===== src/rtl/riscv_debug_ring_ext_arbiter.sv =====
// Packet-granular round-robin arbiter for a debug ring extension channel.
// Several sources share one channel. A grant is held from the first flit of a
// packet up to and including its last flit, so packets never interleave. The
// output is a single registered flit stage with a valid/ready handshake.
// Optional build macro RISCV_DBG_ARB_PKTCNT_EN adds per-source packet counters
// (pkt_cnt) and a synchronous clear input (pkt_cnt_clr).
module riscv_debug_ring_ext_arbiter #(
    parameter int unsigned XLEN  = 64,
    parameter int unsigned PORTS = 4,
    localparam int unsigned PW   = (PORTS > 1) ? $clog2(PORTS) : 1
) (
    input  logic                       clk,
    input  logic                       rst,
    input  logic [PORTS-1:0][XLEN-1:0] in_data,
    input  logic [PORTS-1:0]           in_last,
    input  logic [PORTS-1:0]           in_valid,
    output logic [PORTS-1:0]           in_ready,
    output logic [XLEN-1:0]            out_data,
    output logic                       out_last,
    output logic                       out_valid,
    input  logic                       out_ready,
    output logic [PW-1:0]              grant_id,
    output logic                       busy
`ifdef RISCV_DBG_ARB_PKTCNT_EN
    ,
    input  logic                       pkt_cnt_clr,
    output logic [PORTS-1:0][15:0]     pkt_cnt
`endif
);

    typedef enum logic {StIdle, StLocked} state_e;

    state_e          state_q, state_d;
    logic [PW-1:0]   rr_ptr_q, rr_ptr_d;
    logic [PW-1:0]   grant_q, grant_d;
    logic [PW-1:0]   rr_sel;
    logic [PW-1:0]   rr_idx;
    logic            req_any;
    logic            out_free;
    logic            xfer;
    logic            xfer_last;

    logic [XLEN-1:0] out_data_q;
    logic            out_last_q;
    logic            out_valid_q;

    // Round-robin search: first requesting index starting at rr_ptr.
    always_comb begin
        rr_sel  = '0;
        rr_idx  = '0;
        req_any = 1'b0;
        for (int unsigned k = 0; k < PORTS; k++) begin
            rr_idx = PW'((32'(rr_ptr_q) + k) % PORTS);
            if (!req_any && in_valid[rr_idx]) begin
                req_any = 1'b1;
                rr_sel  = rr_idx;
            end
        end
    end

    // The output stage can take a flit when empty or draining this cycle.
    assign out_free  = !out_valid_q || out_ready;
    assign xfer      = (state_q == StLocked) && in_valid[grant_q] && out_free;
    assign xfer_last = xfer && in_last[grant_q];

    // Only the locked source ever sees ready.
    always_comb begin
        in_ready = '0;
        if (state_q == StLocked) begin
            in_ready[grant_q] = out_free;
        end
    end

    // Next-state logic: arbitrate in IDLE, hold the grant until the last flit.
    always_comb begin
        state_d  = state_q;
        grant_d  = grant_q;
        rr_ptr_d = rr_ptr_q;
        unique case (state_q)
            StIdle: begin
                if (req_any) begin
                    grant_d = rr_sel;
                    state_d = StLocked;
                end
            end
            StLocked: begin
                if (xfer_last) begin
                    state_d  = StIdle;
                    rr_ptr_d = (grant_q == PW'(PORTS - 1)) ? '0 : grant_q + 1'b1;
                end
            end
            default: state_d = StIdle;
        endcase
    end

    // Arbiter state registers.
    always_ff @(posedge clk) begin
        if (rst) begin
            state_q  <= StIdle;
            grant_q  <= '0;
            rr_ptr_q <= '0;
        end else begin
            state_q  <= state_d;
            grant_q  <= grant_d;
            rr_ptr_q <= rr_ptr_d;
        end
    end

    // Output flit register: load on transfer, clear valid when drained.
    always_ff @(posedge clk) begin
        if (rst) begin
            out_data_q  <= '0;
            out_last_q  <= 1'b0;
            out_valid_q <= 1'b0;
        end else if (xfer) begin
            out_data_q  <= in_data[grant_q];
            out_last_q  <= in_last[grant_q];
            out_valid_q <= 1'b1;
        end else if (out_valid_q && out_ready) begin
            out_valid_q <= 1'b0;
        end
    end

    assign out_data  = out_data_q;
    assign out_last  = out_last_q;
    assign out_valid = out_valid_q;
    assign grant_id  = grant_q;
    assign busy      = (state_q == StLocked);

`ifdef RISCV_DBG_ARB_PKTCNT_EN
    logic [PORTS-1:0][15:0] pkt_cnt_q;

    // Per-source completed-packet counters; clear has priority over counting.
    always_ff @(posedge clk) begin
        if (rst || pkt_cnt_clr) begin
            pkt_cnt_q <= '0;
        end else if (xfer_last) begin
            pkt_cnt_q[grant_q] <= pkt_cnt_q[grant_q] + 16'd1;
        end
    end

    assign pkt_cnt = pkt_cnt_q;
`endif

endmodule


===== config.mk =====
export PLATFORM = asap7
export DESIGN_NAME = riscv_debug_ring_ext_arbiter
export DESIGN_NICKNAME = d
export VERILOG_FILES = /design/src/rtl/riscv_debug_ring_ext_arbiter.sv
export SDC_FILE = /design/constraint.sdc
export NUM_CORES = 1
export LEC_CHECK = 0
export ABC_AREA = 1
export BUFFER_PORTS_ARGS = -buffer_cell BUFx2_ASAP7_75t_R
export CORE_MARGIN = 1
export CORE_UTILIZATION = 40
export CORNER = WC
export DETAILED_ROUTE_END_ITERATION = 8
export HOLD_SLACK_MARGIN = 6.0
export PLACE_DENSITY = 0.83
export SLEW_MARGIN = 10
export SYNTH_ARGS = -nofsm -noshare
export SYNTH_HDL_FRONTEND = slang
export SYNTH_SLANG_ARGS = --single-unit

===== constraint.sdc =====
# times in ps, capacitances in fF
create_clock -name clk -period 435 [get_ports clk]
set_input_delay 0 -clock clk [delete_from_list [all_inputs] [get_ports clk]]
set_output_delay 0 -clock clk [all_outputs]
set_load 0.5 [all_outputs]

== Yosys cells after proc, flatten, opt, wreduce, memory -nomap -nowiden ==
Cells that the tools add are included.

* Register bits: 71
* Latch bits: 0
* Bits in writable memories: 0
* Memory bits (read-only): 0
* Bits of input ports: 267
* Output and inout bits: 73
* Word-level logic and storage cells: 66
* Memories: 0

* Add/subtract/negate cells: 4
* Multipliers: 0
* Divide/modulo/power cells: 0
* Magnitude comparators: 6
* Equal/unequal tests: 1
* Shift-type cells: 0
* Multiplexer cells: 31
* Bitwise operators: 2
* Reduce and logical (&&, ||, !) cells: 16

{| class="wikitable"
|+ Operators by type and width
! cell !! number
|-
| binary-select mux 64 bit (select 2 bit) || 1
|-
| 2-to-1 mux 64 bit || 1
|-
| < comparator 2 x 3 -> 1 bit (second input constant) || 5
|-
| 2-to-1 mux 1 bit || 15
|-
| binary-select mux 1 bit (select 2 bit) || 6
|-
| 2-to-1 mux 2 bit || 5
|-
| logical AND 1 bit || 8
|-
| adder 2 x 1 -> 2 bit (second input constant) || 2
|-
| adder 2 bit (second input constant) || 2
|-
| AND 4 bit || 1
|-
| logical NOT 1 bit || 4
|-
| 2-to-1 mux 4 bit || 1
|-
| AND reduction 2 bit || 2
|-
| demux 1 bit (select 2 bit) || 1
|-
| == test 2 bit (second input constant) || 1
|-
| greater-or-equal comparator 2 x 1 -> 1 bit (second input constant) || 1
|-
| one-hot mux 1 bit (2 select lines) || 1
|-
| nonzero test 2 bit || 1
|-
| logical OR 1 bit || 1
|-
| inverter 1 bit || 1
|}

== Longest topological paths before layout ==
Gate-level depths: netlist of run 1.

* Depth in word-level cells: 14
* Mapped depth: 9
* Mapped depth without buffers: 8

== Worst setup path after synthesis of run 1 ==
No wires, ideal clock.

* Kind: register to register
* From: reg grant_q[0], in the netlist grant_id[0]
* To: reg out_data_q[50], in the netlist out_data[50]
* Data arrival time: 343.3 ps
* Slack: 63.5 ps
* Stages on the path, launching flop included: 10
* Buffers on the path: 3
* Clock period less this slack: 371.5 ps
* Path through: DFFHQNx1 -> BUFx12f -> INVx5 -> NOR2x2 -> AOI22x1 -> AOI21x1 -> BUFx12f -> BUFx12f -> OA21x2 -> OA21x2

* Word-level cells in the longest chain between the ends: 4
* Elaborated cells between the ends (all ways): 6
* Those cells by class: mux: 4; reduce/logical: 2

{| class="wikitable"
|+ RTL lines
! item !! RTL line !! RTL
|-
| start, declared || 35 || <nowiki>logic [PW-1:0] grant_q, grant_d;</nowiki>
|-
| start signal, assigned || 104 || <nowiki>grant_q <= grant_d;</nowiki>
|-
| binary-select mux 1 bit (select 2 bit) || 63 || <nowiki>assign xfer = (state_q == StLocked) && in_valid[grant_q] && out_free;</nowiki>
|-
| 2-to-1 mux 1 bit (implied by the code) || 63 ||
|-
| logical AND 1 bit (2 in series) || 63 ||
|-
| end signal, assigned || 116 || <nowiki>out_data_q <= in_data[grant_q];</nowiki>
|-
| end, declared || 43 || <nowiki>logic [XLEN-1:0] out_data_q;</nowiki>
|}

Parallel ways exist; a longest one is shown, timed or not. The select of a mux whose other input is x is not followed.
A chain may end at the register's enable or synchronous reset.

== Final worst setup path of run 1 ==
* From: reg grant_q[0], in the netlist grant_id[0]
* To: reg out_data_q[24], in the netlist out_data[24]

The elaborated chain is that of the path after synthesis.

==> results.md, run 1 <==
- Status: finished with violations
- Failing checks: setup timing
- Worst hold slack: 18.1 ps
- CP endpoint kind: flip-flop
- Flop2flop setup slack: -10 ps
- Port bufs: 339
- CTS tree: done
- Final setup vio count: 2
- Crit-path slowest cell: DFFHQNx3
- Cell Pwr Density: 5990 nW/um2
- DR iter-0 viols: 140
- CTS max path bufs: 2
- Worst Max-Slew Pin Slew: 269 ps
- Detailed Routing Iterations Pass 1: 4
- Achievable frequency: 2250 MHz
- Hold/Removal Path Class: in -> reg
- PnR worst setup slack: -10.2 ps
- Filler cell count: 853
- Vias in the first global route: 8495
- Total of max-cap violations: 0
- Library cells used by synthesis: 23
- Setup TNS: -13.3 ps
- Max_slew headroom: 0.160
- Worst EP arrival: 519 ps
- Xor-xnor portion of the synthesized cell area: 0.00209
- Total gr overflow: 0
- Mapped Nets: 932
- H-tree levels: 3
- WHS Path Cells: 5
- Area fraction of the dominant cell type after synthesis: 0.270
- Post-Synthesis Cells: 665
- Flops & latches, synth: 71
- Die Wd: 15.9 um
- # rows: 51
- Dpl hpwl: 1750 um
- Synth top area cells: DFFHQNx1, OA21x2, AO21x1
- Routed via count: 8714
- Antenna fix cells: 0
- Reg2reg end: out_data[24]
- Clk_skew: 7.37 ps
- Die outline area: 251 um2
- Die height: 15.9 um
- Worst skew pair latency: 93 ps
- Final hold violation count: 0
- Max Transition Viols Final: 0
- Tmin final: 445 ps
- Total Power: 0.000707 W
- Max IR drop VDD: 2020 uV
- Unrepaired setup endpoints after global routing: true
- Antenna Violating Nets Remaining: 0
- DR WL M4: 411 um
- Synth Warn #: 1
- Fin crit share: 1.02
- R2r startpoint: grant_id[0]
- Clock Pin Slew Worst Setup and Hold Paths: 37 ps
- Crit Path Class: reg -> reg
- Nets: 1452
- Largest net degree at the start of global routing: 67
- TritonCTS Buffers: 9
- Post-synthesis compound-gate area fraction: 0.468
- Wire length per cell: 2.09 um
- Core area: 190 um2
- Simple-gate share of the synthesized area: 0.127
- Leak: 1560 nW
- Clock Sinks: 71
- Largest family of logic cells by synthesized area: compound AO/OA/AOI/OAI gates
- Top Ports: 340
- Hold path startpoint: in_data[46]
- Worst r2r path cells: 8
- Type of origin of the critical path: flip-flop
- Total Routing Usage GR: 0.127
- M3 Wirelength: 1260 um
- Wire length on M2: 805 um
- Hold Path End: out_data[46]
- Final wirelength: 2700 um
- Layout cell share with drive strength beyond 1: 0.670
- Crit path max fanout: 34
- Post-synth top area cell: DFFHQNx1
- Final GP Congestion: 0.550
- Vias per cell: 6.74
- CP Data Required Time: 509 ps
- Mapped Area: 76.8 um2
- Crit-path cells: BUFx6f > NOR2x2 > BUFx3 > BUFx10 > AO22x1 > BUFx2 > AO21x1 > OA21x2
- Area growth syn-to-layout: 53.6%
- DRC viols: 0
- Non-Filler Instances: 1292
- Placed Cells incl. Taps: 1069
- Sequential area share after synthesis: 0.270
- Post-Place Worst Slack: 2.55 ps
- Mean Syn Cell Area: 0.115 um2
- Initial core utilization: 0.403
- First-pass GRT wire length: 4070 um
- CP max stage delay: 115 ps
- Root buf cell: BUFx4
- Adder-cell share of the synthesized area: 0
-- layer usage --
| metal | GRT usage | vias to the layer above | part of all wire |
|---|---|---|---|
| M6 | 0 | 0 | 0 |
| M3 | 0.263 | 814 | 0.47 |
| M2 | 0.253 | 4365 | 0.30 |
| M4 | 0.0453 | 218 | 0.15 |
| M1 | - | 3317 | - |
| M5 | 0.0577 | 0 | 0.084 |
| M7 | 0 | - | 0 |
-- synth_stat cells --
library cell and number:
AND2x2 72, AND2x4 1, AO21x1 131, AO22x1 64, AOI21x1 12, AOI22x1 3
BUFx12f 12, BUFx2 43, BUFx3 3, BUFx6f 1, DFFHQNx1 71, INVx1 76
INVx2 1, INVx5 2, NAND2x1 14, NAND2x2 1, NOR2x1 15, NOR2x2 3
NOR3x1 1, OA21x2 129, OAI21x1 8, OAI22x1 1, XNOR2x2 1
-- worst max-delay path, delay by kind of cell (launching register included) --
| kind | cells | cell delay, ps |
|---|---|---|
| AND/OR/NAND/NOR | 1 | 21 |
| flip-flops | 1 | 115 |
| AO/OA/AOI/OAI | 3 | 112 |
| buffers and inverters | 4 | 155 |
-- cells in the final DEF, fill, tap and decap left out, types with 2 or more instances in the layout --
| cell | count |
|---|---|
| AND2x2 | 72 |
| AO21x1 | 131 |
| AO22x1 | 64 |
| AOI21x1 | 12 |
| AOI22x1 | 3 |
| BUFx10 | 2 |
| BUFx2 | 553 |
| BUFx24 | 2 |
| BUFx3 | 4 |
| BUFx4 | 9 |
| BUFx4f | 2 |
| BUFx6f | 7 |
| DFFHQNx1 | 69 |
| DFFHQNx3 | 2 |
| INVx1 | 75 |
| INVx3 | 4 |
| INVx5 | 2 |
| NAND2x1 | 14 |
| NOR2x1 | 15 |
| NOR2x2 | 3 |
| OA21x2 | 129 |
| OAI21x1 | 8 |
-- where the power goes --
part,switching [W],total (W),internal [W]
logic,0.000157,0.000365,0.000206
clock network,0.0000564,0.000137,0.0000806
registers,0.00000882,0.000205,0.000196
total,0.000222,0.000707,0.000483
-- state kept, by name, indices dropped and copies added, names as in the netlist --
signal     flops
out_data      64
grant_id       2
rr_ptr_q       2
busy           1
out_last       1
out_valid      1
-- final cells by class --
| type | instances | area, um2 | area share |
|---|---|---|---|
| clock buffer | 14 | 2.23 | 0.0189 |
| tap | 102 | 2.97 | 0.0252 |
| multi-input combinational | 456 | 45.8 | 0.388 |
| timing repair buffer | 568 | 42.4 | 0.360 |
| inverter | 79 | 3.63 | 0.0308 |
| clock inverter | 2 | 0.146 | 0.00124 |
| sequential | 71 | 20.8 | 0.176 |
-- worst max path at each step --
stage,start,end,slack (ps),cells after the start
floorplan,grant_id[0],out_data[50],63,9
global placement,grant_id[0],rr_ptr_q[1],9,8
detailed placement,grant_id[0],rr_ptr_q[1],3,8
CTS,grant_id[0],in_ready[2],2,6
global route,grant_id[0],out_data[24],-4,8
finish,grant_id[0],out_data[24],-10,8
-- per-stage QoR --
step	util	area, um2
final	0.620	118
after global routing	0.620	118
after CTS	0.619	118
after detailed placement	0.527	100
after global placement	0.527	100
after floorplan	-	76.8
-- timing repair --
item / CTS / global route
hold endpoints to repair: 71 / 0
setup buffers: 1 / 0
endpoints found under the setup margin: 1 / 20
hold buffers: 207 / 0
resized for setup: 1 / 6
-- kinds of logic after synthesis --
family / after synthesis
compound gates: 348
simple gates: 107
buf+inv: 138
xor+xnor: 1
flops: 71
(Power assumes the default switching activity.)
==> inputs of run 2 (changes only) <==
==> constraint.sdc (replaced) <==
# times in ps, capacitances in fF
create_clock -name clk -period 540 [get_ports clk]
set_input_delay 0 -clock clk [delete_from_list [all_inputs] [get_ports clk]]
set_output_delay 0 -clock clk [all_outputs]
set_load 0.5 [all_outputs]
==> run 2 against run 1 <==
Net effect:
- total power fell by 18%
- combinational power down 11%
- count of clock-buffer cells in the layout grew 1
- worst hold slack worse by 8.4 ps
- sequential cell count did not move
- utilization is 0.91 points lower
- the flow now finishes without violations
- worst setup slack gained 49 ps
- sequential power fell by 19%
- via count down 2.5%
==> results.md, run 2 (synthesis results as in run 1) <==
- # rows: 51 (unchanged)
- Worst path top cell family by delay: buffers and inverters (unchanged)
- Worst Max-Slew Pin Slew: 279 ps (was 269 ps)
- Crit-path cells: BUFx3 > NOR2x2 > BUFx5 > AO22x1 > BUFx2 > AO21x1 > BUFx2 > OA21x2 (was BUFx6f > NOR2x2 > BUFx3 > BUFx10 > AO22x1 > BUFx2 > AO21x1 > OA21x2)
- First-pass GRT wire length: 3820 um (was 4070 um)
- Fin area: 116 um2 (was 118 um2)
- Dpl hpwl: 1710 um (was 1750 um)
- Cell Pwr Density: 5000 nW/um2 (was 5990 nW/um2)
- Nets: 1445 (was 1452)
- WHS Path Cells: 7 (was 5)
- Crit. Startpoint: grant_id[0] (unchanged)
- Worst r2r path cells: 8 (unchanged)
- Die height: 15.9 um (unchanged)
- Layout cell share with drive strength beyond 1: 0.668 (was 0.670)
- WP buf/inv: 4 (unchanged)
- Antenna fix cells: 0 (unchanged)
- Detailed Routing Iterations Pass 1: 3 (was 4)
- Final setup vio count: 0 (was 2)
- Crit Path Class: reg -> reg (unchanged)
- Most common cell after layout, fill and taps aside: BUFx2 (unchanged)
- Final GP Congestion: 0.547 (was 0.550)
- Port bufs: 339 (unchanged)
- Leak: 1560 nW (about the same)
- Root buf cell: BUFx4 (unchanged)
- Clk_skew: 6.18 ps (was 7.37 ps)
- Total of max-cap violations: 0 (unchanged)
- Crit-path most repeated cell: BUFx2
- Type of origin of the critical path: flip-flop (unchanged)
- Die Wd: 15.9 um (unchanged)
- CTS tree: done (unchanged)
- CP Data Required Time: 611 ps (was 509 ps)
- Filler cell count: 936 (was 853)
- CP max stage delay: 131 ps (was 115 ps)
- Wire length on M2: 797 um (was 805 um)
- Top Ports: 340 (unchanged)
- Max Used Layer: M5 (unchanged)
- Tmin final: 501 ps (was 445 ps)
- Reg2reg end: out_data[27] (was out_data[24])
- Routed via count: 8497 (was 8714)
- Clock Sinks: 71 (unchanged)
- Status: finished, final reports clean (was finished with violations)
- Max_slew headroom: 0.128 (was 0.160)
- M3 Wirelength: 1150 um (was 1260 um)
- Initial core utilization: 0.403 (unchanged)
- Core area: 190 um2 (unchanged)
- CTS max path bufs: 2 (unchanged)
- R2r startpoint: grant_id[0] (unchanged)
- Crit path to: out_data[27] (was out_data[24])
- Crit path max fanout: 67 (was 34)
- Worst EP arrival: 572 ps (was 519 ps)
- Setup TNS: 0 ps (was -13.3 ps)
- Die outline area: 251 um2 (unchanged)
- Register area: 20.8 um2 (unchanged)
- Unrepaired setup endpoints after global routing: false (was true)
- Layout Utilization: 0.611 (was 0.620)
- Vias per cell: 6.61 (was 6.74)
- Clock Pin Slew Worst Setup and Hold Paths: 33 ps (was 37 ps)
- Placed inst area: 99.2 um2 (was 100 um2)
- Vias in the first global route: 8357 (was 8495)
- Max IR drop VDD: 1420 uV (was 2020 uV)
- Total gr overflow: 0 (unchanged)
- Most frequent cells in the layout: BUFx2, AO21x1, OA21x2 (unchanged)
- Largest net degree at the start of global routing: 68 (was 67)
- H-tree levels: 3 (unchanged)
- Worst skew pair latency: 91 ps (was 93 ps)
- Final wirelength: 2520 um (was 2700 um)
- Antenna Violating Nets Remaining: 0 (unchanged)
- Max Transition Viols Final: 0 (unchanged)
- Flop2flop setup slack: 39 ps (was -10 ps)
- DR iter-0 viols: 158 (was 140)
- TritonCTS Buffers: 9 (unchanged)
- Stages on worst setup path: 8 (unchanged)
- Crit-path slowest cell: DFFHQNx3 (unchanged)
- Area growth syn-to-layout: 51.4% (was 53.6%)
- Total Routing Usage GR: 0.117 (was 0.127)
- DR WL M4: 355 um (was 411 um)
- Wire length per cell: 1.96 um (was 2.09 um)
- Fin crit share: 0.928 (was 1.02)
- Hold/Removal Path Class: in -> reg (unchanged)
- Max reg flops: 64 (unchanged)
- Multi-input gate area: 45.8 um2 (unchanged)
- Achievable frequency: 1990 MHz (was 2250 MHz)
- DRC viols: 0 (unchanged)
- Final hold violation count: 0 (unchanged)
- CP endpoint kind: flip-flop (unchanged)
-- run 2: layer usage --
metal | vias to the layer above | track usage
M7 | - | 0
M6 | 0 | 0
M5 | 0 | 0.0544
M4 | 204 | 0.0461
M3 | 681 | 0.240
M2 | 4309 | 0.234
M1 | 3303 | -
-- run 2: final cells by class --
type | count | share of cell area
multi-input cells | 456 | 0.394
repair buffers | 561 | 0.354
flip-flops and latches | 71 | 0.179
inverters | 79 | 0.0312
well taps | 102 | 0.0256
clock buffers | 15 | 0.0154
clock inverters | 1 | 0.000627
-- run 2: power by group --
group | switching [W] | internal, W
Sequential | 0.00000777 | 0.000158
Clock | 0.0000423 | 0.0000476
Combinational | 0.000132 | 0.000192
-- run 2: tightest hold or removal path, cell delays in order --
cell,delay (ps)
BUFx2,31
NOR2x1,20
OAI22x1,17
OAI21x1,16
NAND2x1,14
OAI21x1,11
AOI21x1,14
-- run 2: worst min path at each step --
| stage | slack, ps | end | start |
|---|---|---|---|
| 6_report | 10 | grant_id[0] | in_valid[0] |
| 3_5_place_dp | 35 | busy | rst |
| 5_1_grt | 9 | grant_id[0] | in_valid[0] |
| 2_1_floorplan | -9 | busy | rst |
| 3_3_place_gp | 35 | busy | rst |
| 4_1_cts | 6 | grant_id[0] | in_valid[0] |
-- run 2: what timing repair did --
action                                  CTS  global route
resized for setup                         0             1
hold buffers                            202             0
endpoints found under the setup margin    0             2
setup buffers                             0             5
hold endpoints to repair                 71             0
-- run 2: per-stage QoR --
stage                     hold WS [ps]  setup WS, ps  instances  power (W)
after global placement            35.4          57.9       1062   0.000429
final                             9.74          38.7       1285   0.000581
after floorplan                  -8.68           168        665   0.000382
after CTS                         6.40          1.22       1280   0.000576
after detailed placement          35.2          49.3       1062   0.000431
after global routing              8.89          20.1       1285   0.000601
==> inputs of run 3 (changes only) <==
--- a/config.mk
+++ b/config.mk
@@ -12,6 +12,7 @@
 export CORNER = WC
 export DETAILED_ROUTE_END_ITERATION = 8
 export HOLD_SLACK_MARGIN = 6.0
+export MAX_ROUTING_LAYER = M5
 export PLACE_DENSITY = 0.83
 export SLEW_MARGIN = 10
 export SYNTH_ARGS = -nofsm -noshare
==> run 3 against run 2 <==
Net effect:
- register-to-register slack worse by 11 ps
- global-route usage up 3.8 points
- combinational power about the same
- utilization about the same
- clock skew down 0.62 ps
- critical path type unchanged
==> results.md, run 3 (synthesis results as in run 1) <==
- Top Ports: 340 (unchanged)
- CP endpoint kind: flip-flop (unchanged)
- Worst r2r path cells: 8 (unchanged)
- Status: finished, final reports clean (unchanged)
- Switching share of total power: 0.314 (about the same)
- Initial core utilization: 0.403 (unchanged)
- First-pass GRT wire length: 3890 um (was 3820 um)
- Total gr overflow: 0 (unchanged)
- Sequential Power Share: 0.287 (was 0.285)
- Area growth syn-to-layout: 51.3% (was 51.4%)
- Max Transition Viols Final: 0 (unchanged)
- Register area: 20.8 um2 (unchanged)
- Most common cell after layout, fill and taps aside: BUFx2 (unchanged)
- Wire length per cell: 1.97 um (was 1.96 um)
- Vias per cell: 6.53 (was 6.61)
- Reg2reg end: out_data[34] (was out_data[27])
- Clock Sinks: 71 (unchanged)
- Setup TNS: 0 ps (unchanged)
- Die height: 15.9 um (unchanged)
- Max_slew headroom: 0.144 (was 0.128)
- Leak: 1550 nW (was 1560 nW)
- Final GP Congestion: 0.575 (was 0.547)
- Layout cell share with drive strength beyond 1: 0.668 (about the same)
- Vias in the first global route: 8270 (was 8357)
- Comb power frac: 0.562 (was 0.560)
- CP max stage delay: 136 ps (was 131 ps)
- Crit Path Class: reg -> reg (unchanged)
- CTS tree: done (unchanged)
- Layout Utilization: 0.610 (was 0.611)
- Fin area: 116 um2 (about the same)
- Core area: 190 um2 (unchanged)
- DR iter-0 viols: 123 (was 158)
- CTS max path bufs: 2 (unchanged)
- Detailed Routing Iterations Pass 1: 4 (was 3)
- Nets: 1445 (unchanged)
- Crit-path cells: BUFx3 > NOR2x2 > BUFx5 > AO22x1 > BUFx2 > AO21x1 > BUFx2 > OA21x2 (unchanged)
- TritonCTS Buffers: 9 (unchanged)
- Placed inst area: 99.2 um2 (unchanged)
- Crit. Startpoint: grant_id[0] (unchanged)
- Crit-path slowest cell: DFFHQNx3 (unchanged)
- Clock power share: 0.150 (was 0.155)
- Largest net degree at the start of global routing: 68 (unchanged)
- Internal Power: 0.000395 W (was 0.000398 W)
- Multi-input gate area: 45.8 um2 (unchanged)
- Clock Pin Slew Worst Setup and Hold Paths: 36 ps (was 33 ps)
- Crit path to: out_data[34] (was out_data[27])
- Die outline area: 251 um2 (unchanged)
- DRC viols: 0 (unchanged)
- Cell Pwr Density: 4980 nW/um2 (was 5000 nW/um2)
- Worst EP arrival: 584 ps (was 572 ps)
- Post-Place Worst Slack: 53.6 ps (was 49.3 ps)
- Tmin final: 513 ps (was 501 ps)
- Unrepaired setup endpoints after global routing: false (unchanged)
- Sw Pwr: 0.000182 W (about the same)
- Crit-path most repeated cell: BUFx2 (unchanged)
- PnR worst setup slack: 27.4 ps (was 38.7 ps)
- R2r startpoint: grant_id[0] (unchanged)
- Flop2flop setup slack: 27 ps (was 39 ps)
- Antenna Violating Nets Remaining: 0 (unchanged)
- Routed via count: 8382 (was 8497)
- Total Routing Usage GR: 0.156 (was 0.117)
- Achievable frequency: 1950 MHz (was 1990 MHz)
- Worst Max-Slew Pin Slew: 274 ps (was 279 ps)
- Antenna fix cells: 0 (unchanged)
- CP Data Required Time: 612 ps (was 611 ps)
- Clk_skew: 5.56 ps (was 6.18 ps)
- # rows: 51 (unchanged)
- Final hold violation count: 0 (unchanged)
- Worst skew pair latency: 91 ps (about the same)
- Port bufs: 339 (unchanged)
- Die Wd: 15.9 um (unchanged)
- Total of max-cap violations: 0 (unchanged)
- Fin crit share: 0.949 (was 0.928)
- Filler cell count: 916 (was 936)
- H-tree levels: 3 (unchanged)
- Hold/Removal Path Class: in -> reg (unchanged)
- Max reg flops: 64 (unchanged)
- Root buf cell: BUFx4 (unchanged)
- Type of origin of the critical path: flip-flop (unchanged)
- Final setup vio count: 0 (unchanged)
- Final wirelength: 2540 um (was 2520 um)
- Crit path max fanout: 67 (unchanged)
- Dpl hpwl: 1720 um (was 1710 um)
- Max IR drop VDD: 1620 uV (was 1420 uV)
- Most frequent cells in the layout: BUFx2, AO21x1, OA21x2 (unchanged)
==> run 3: cell types whose count changed in the layout (fill, tap and decap cells not counted), sizes merged <==
cell | previous run | this run
BUF | 576 | 575
==> run 3: worst min path at each step <==
stage / cells after the start / from / to
2_1_floorplan: 1 / rst / busy
3_3_place_gp: 2 / rst / busy
3_5_place_dp: 2 / rst / out_last
4_1_cts: 5 / in_data[111] / out_data[47]
5_1_grt: 5 / in_data[66] / out_data[2]
6_report: 5 / in_data[118] / out_data[54]
==> run 3: repair_timing <==
action | CTS | global route
resized for setup | 0 | 1
setup buffers | 0 | 5
hold buffers | 202 | 0
endpoints found under the hold margin | 71 | 0
setup endpoints to repair | 0 | 7
==> run 3: power by group through the flow <==
stage	registers (W)	clock network, W	logic, W
floorplan	0.000168	0	0.000214
global placement	0.000172	0	0.000257
detailed placement	0.000173	0	0.000259
CTS	0.000168	0.0000878	0.000318
global route	0.000167	0.0000921	0.000341
finish	0.000166	0.0000870	0.000325
==> run 3: metal layers <==
layer,wire length (um),track usage,vias to the layer above
M1,-,-,3302
M3,1180,0.247,670
M4,328,0.0388,200
M2,824,0.242,4210
M5,205,0.0557,0
M6,0,-,0
M7,0,-,-
==> run 3: area by class of cell <==
| type | count | share of cell area |
|---|---|---|
| well taps | 102 | 0.0256 |
| flip-flops and latches | 71 | 0.179 |
| repair buffers | 561 | 0.355 |
| multi-input cells | 456 | 0.394 |
| clock inverters | 1 | 0.000878 |
| inverters | 79 | 0.0312 |
| clock buffers | 14 | 0.0144 |
==> run 3: per-stage QoR <==
step                cells  hold WS [ps]  total power (W)
finish               1284          21.8         0.000578
global route         1284          13.5         0.000600
CTS                  1279          17.9         0.000574
detailed placement   1062          34.7         0.000432
global placement     1062          35.3         0.000429
floorplan             665         -8.68         0.000382
==> run 3: critical path: cells and delay by family (launching register included) <==
family                 cells  cell delay (ps)
buffers and inverters      4              185
DFF                        1              136
AOI/OAI and AO/OA          3              120
and+or+nand+nor            1               20
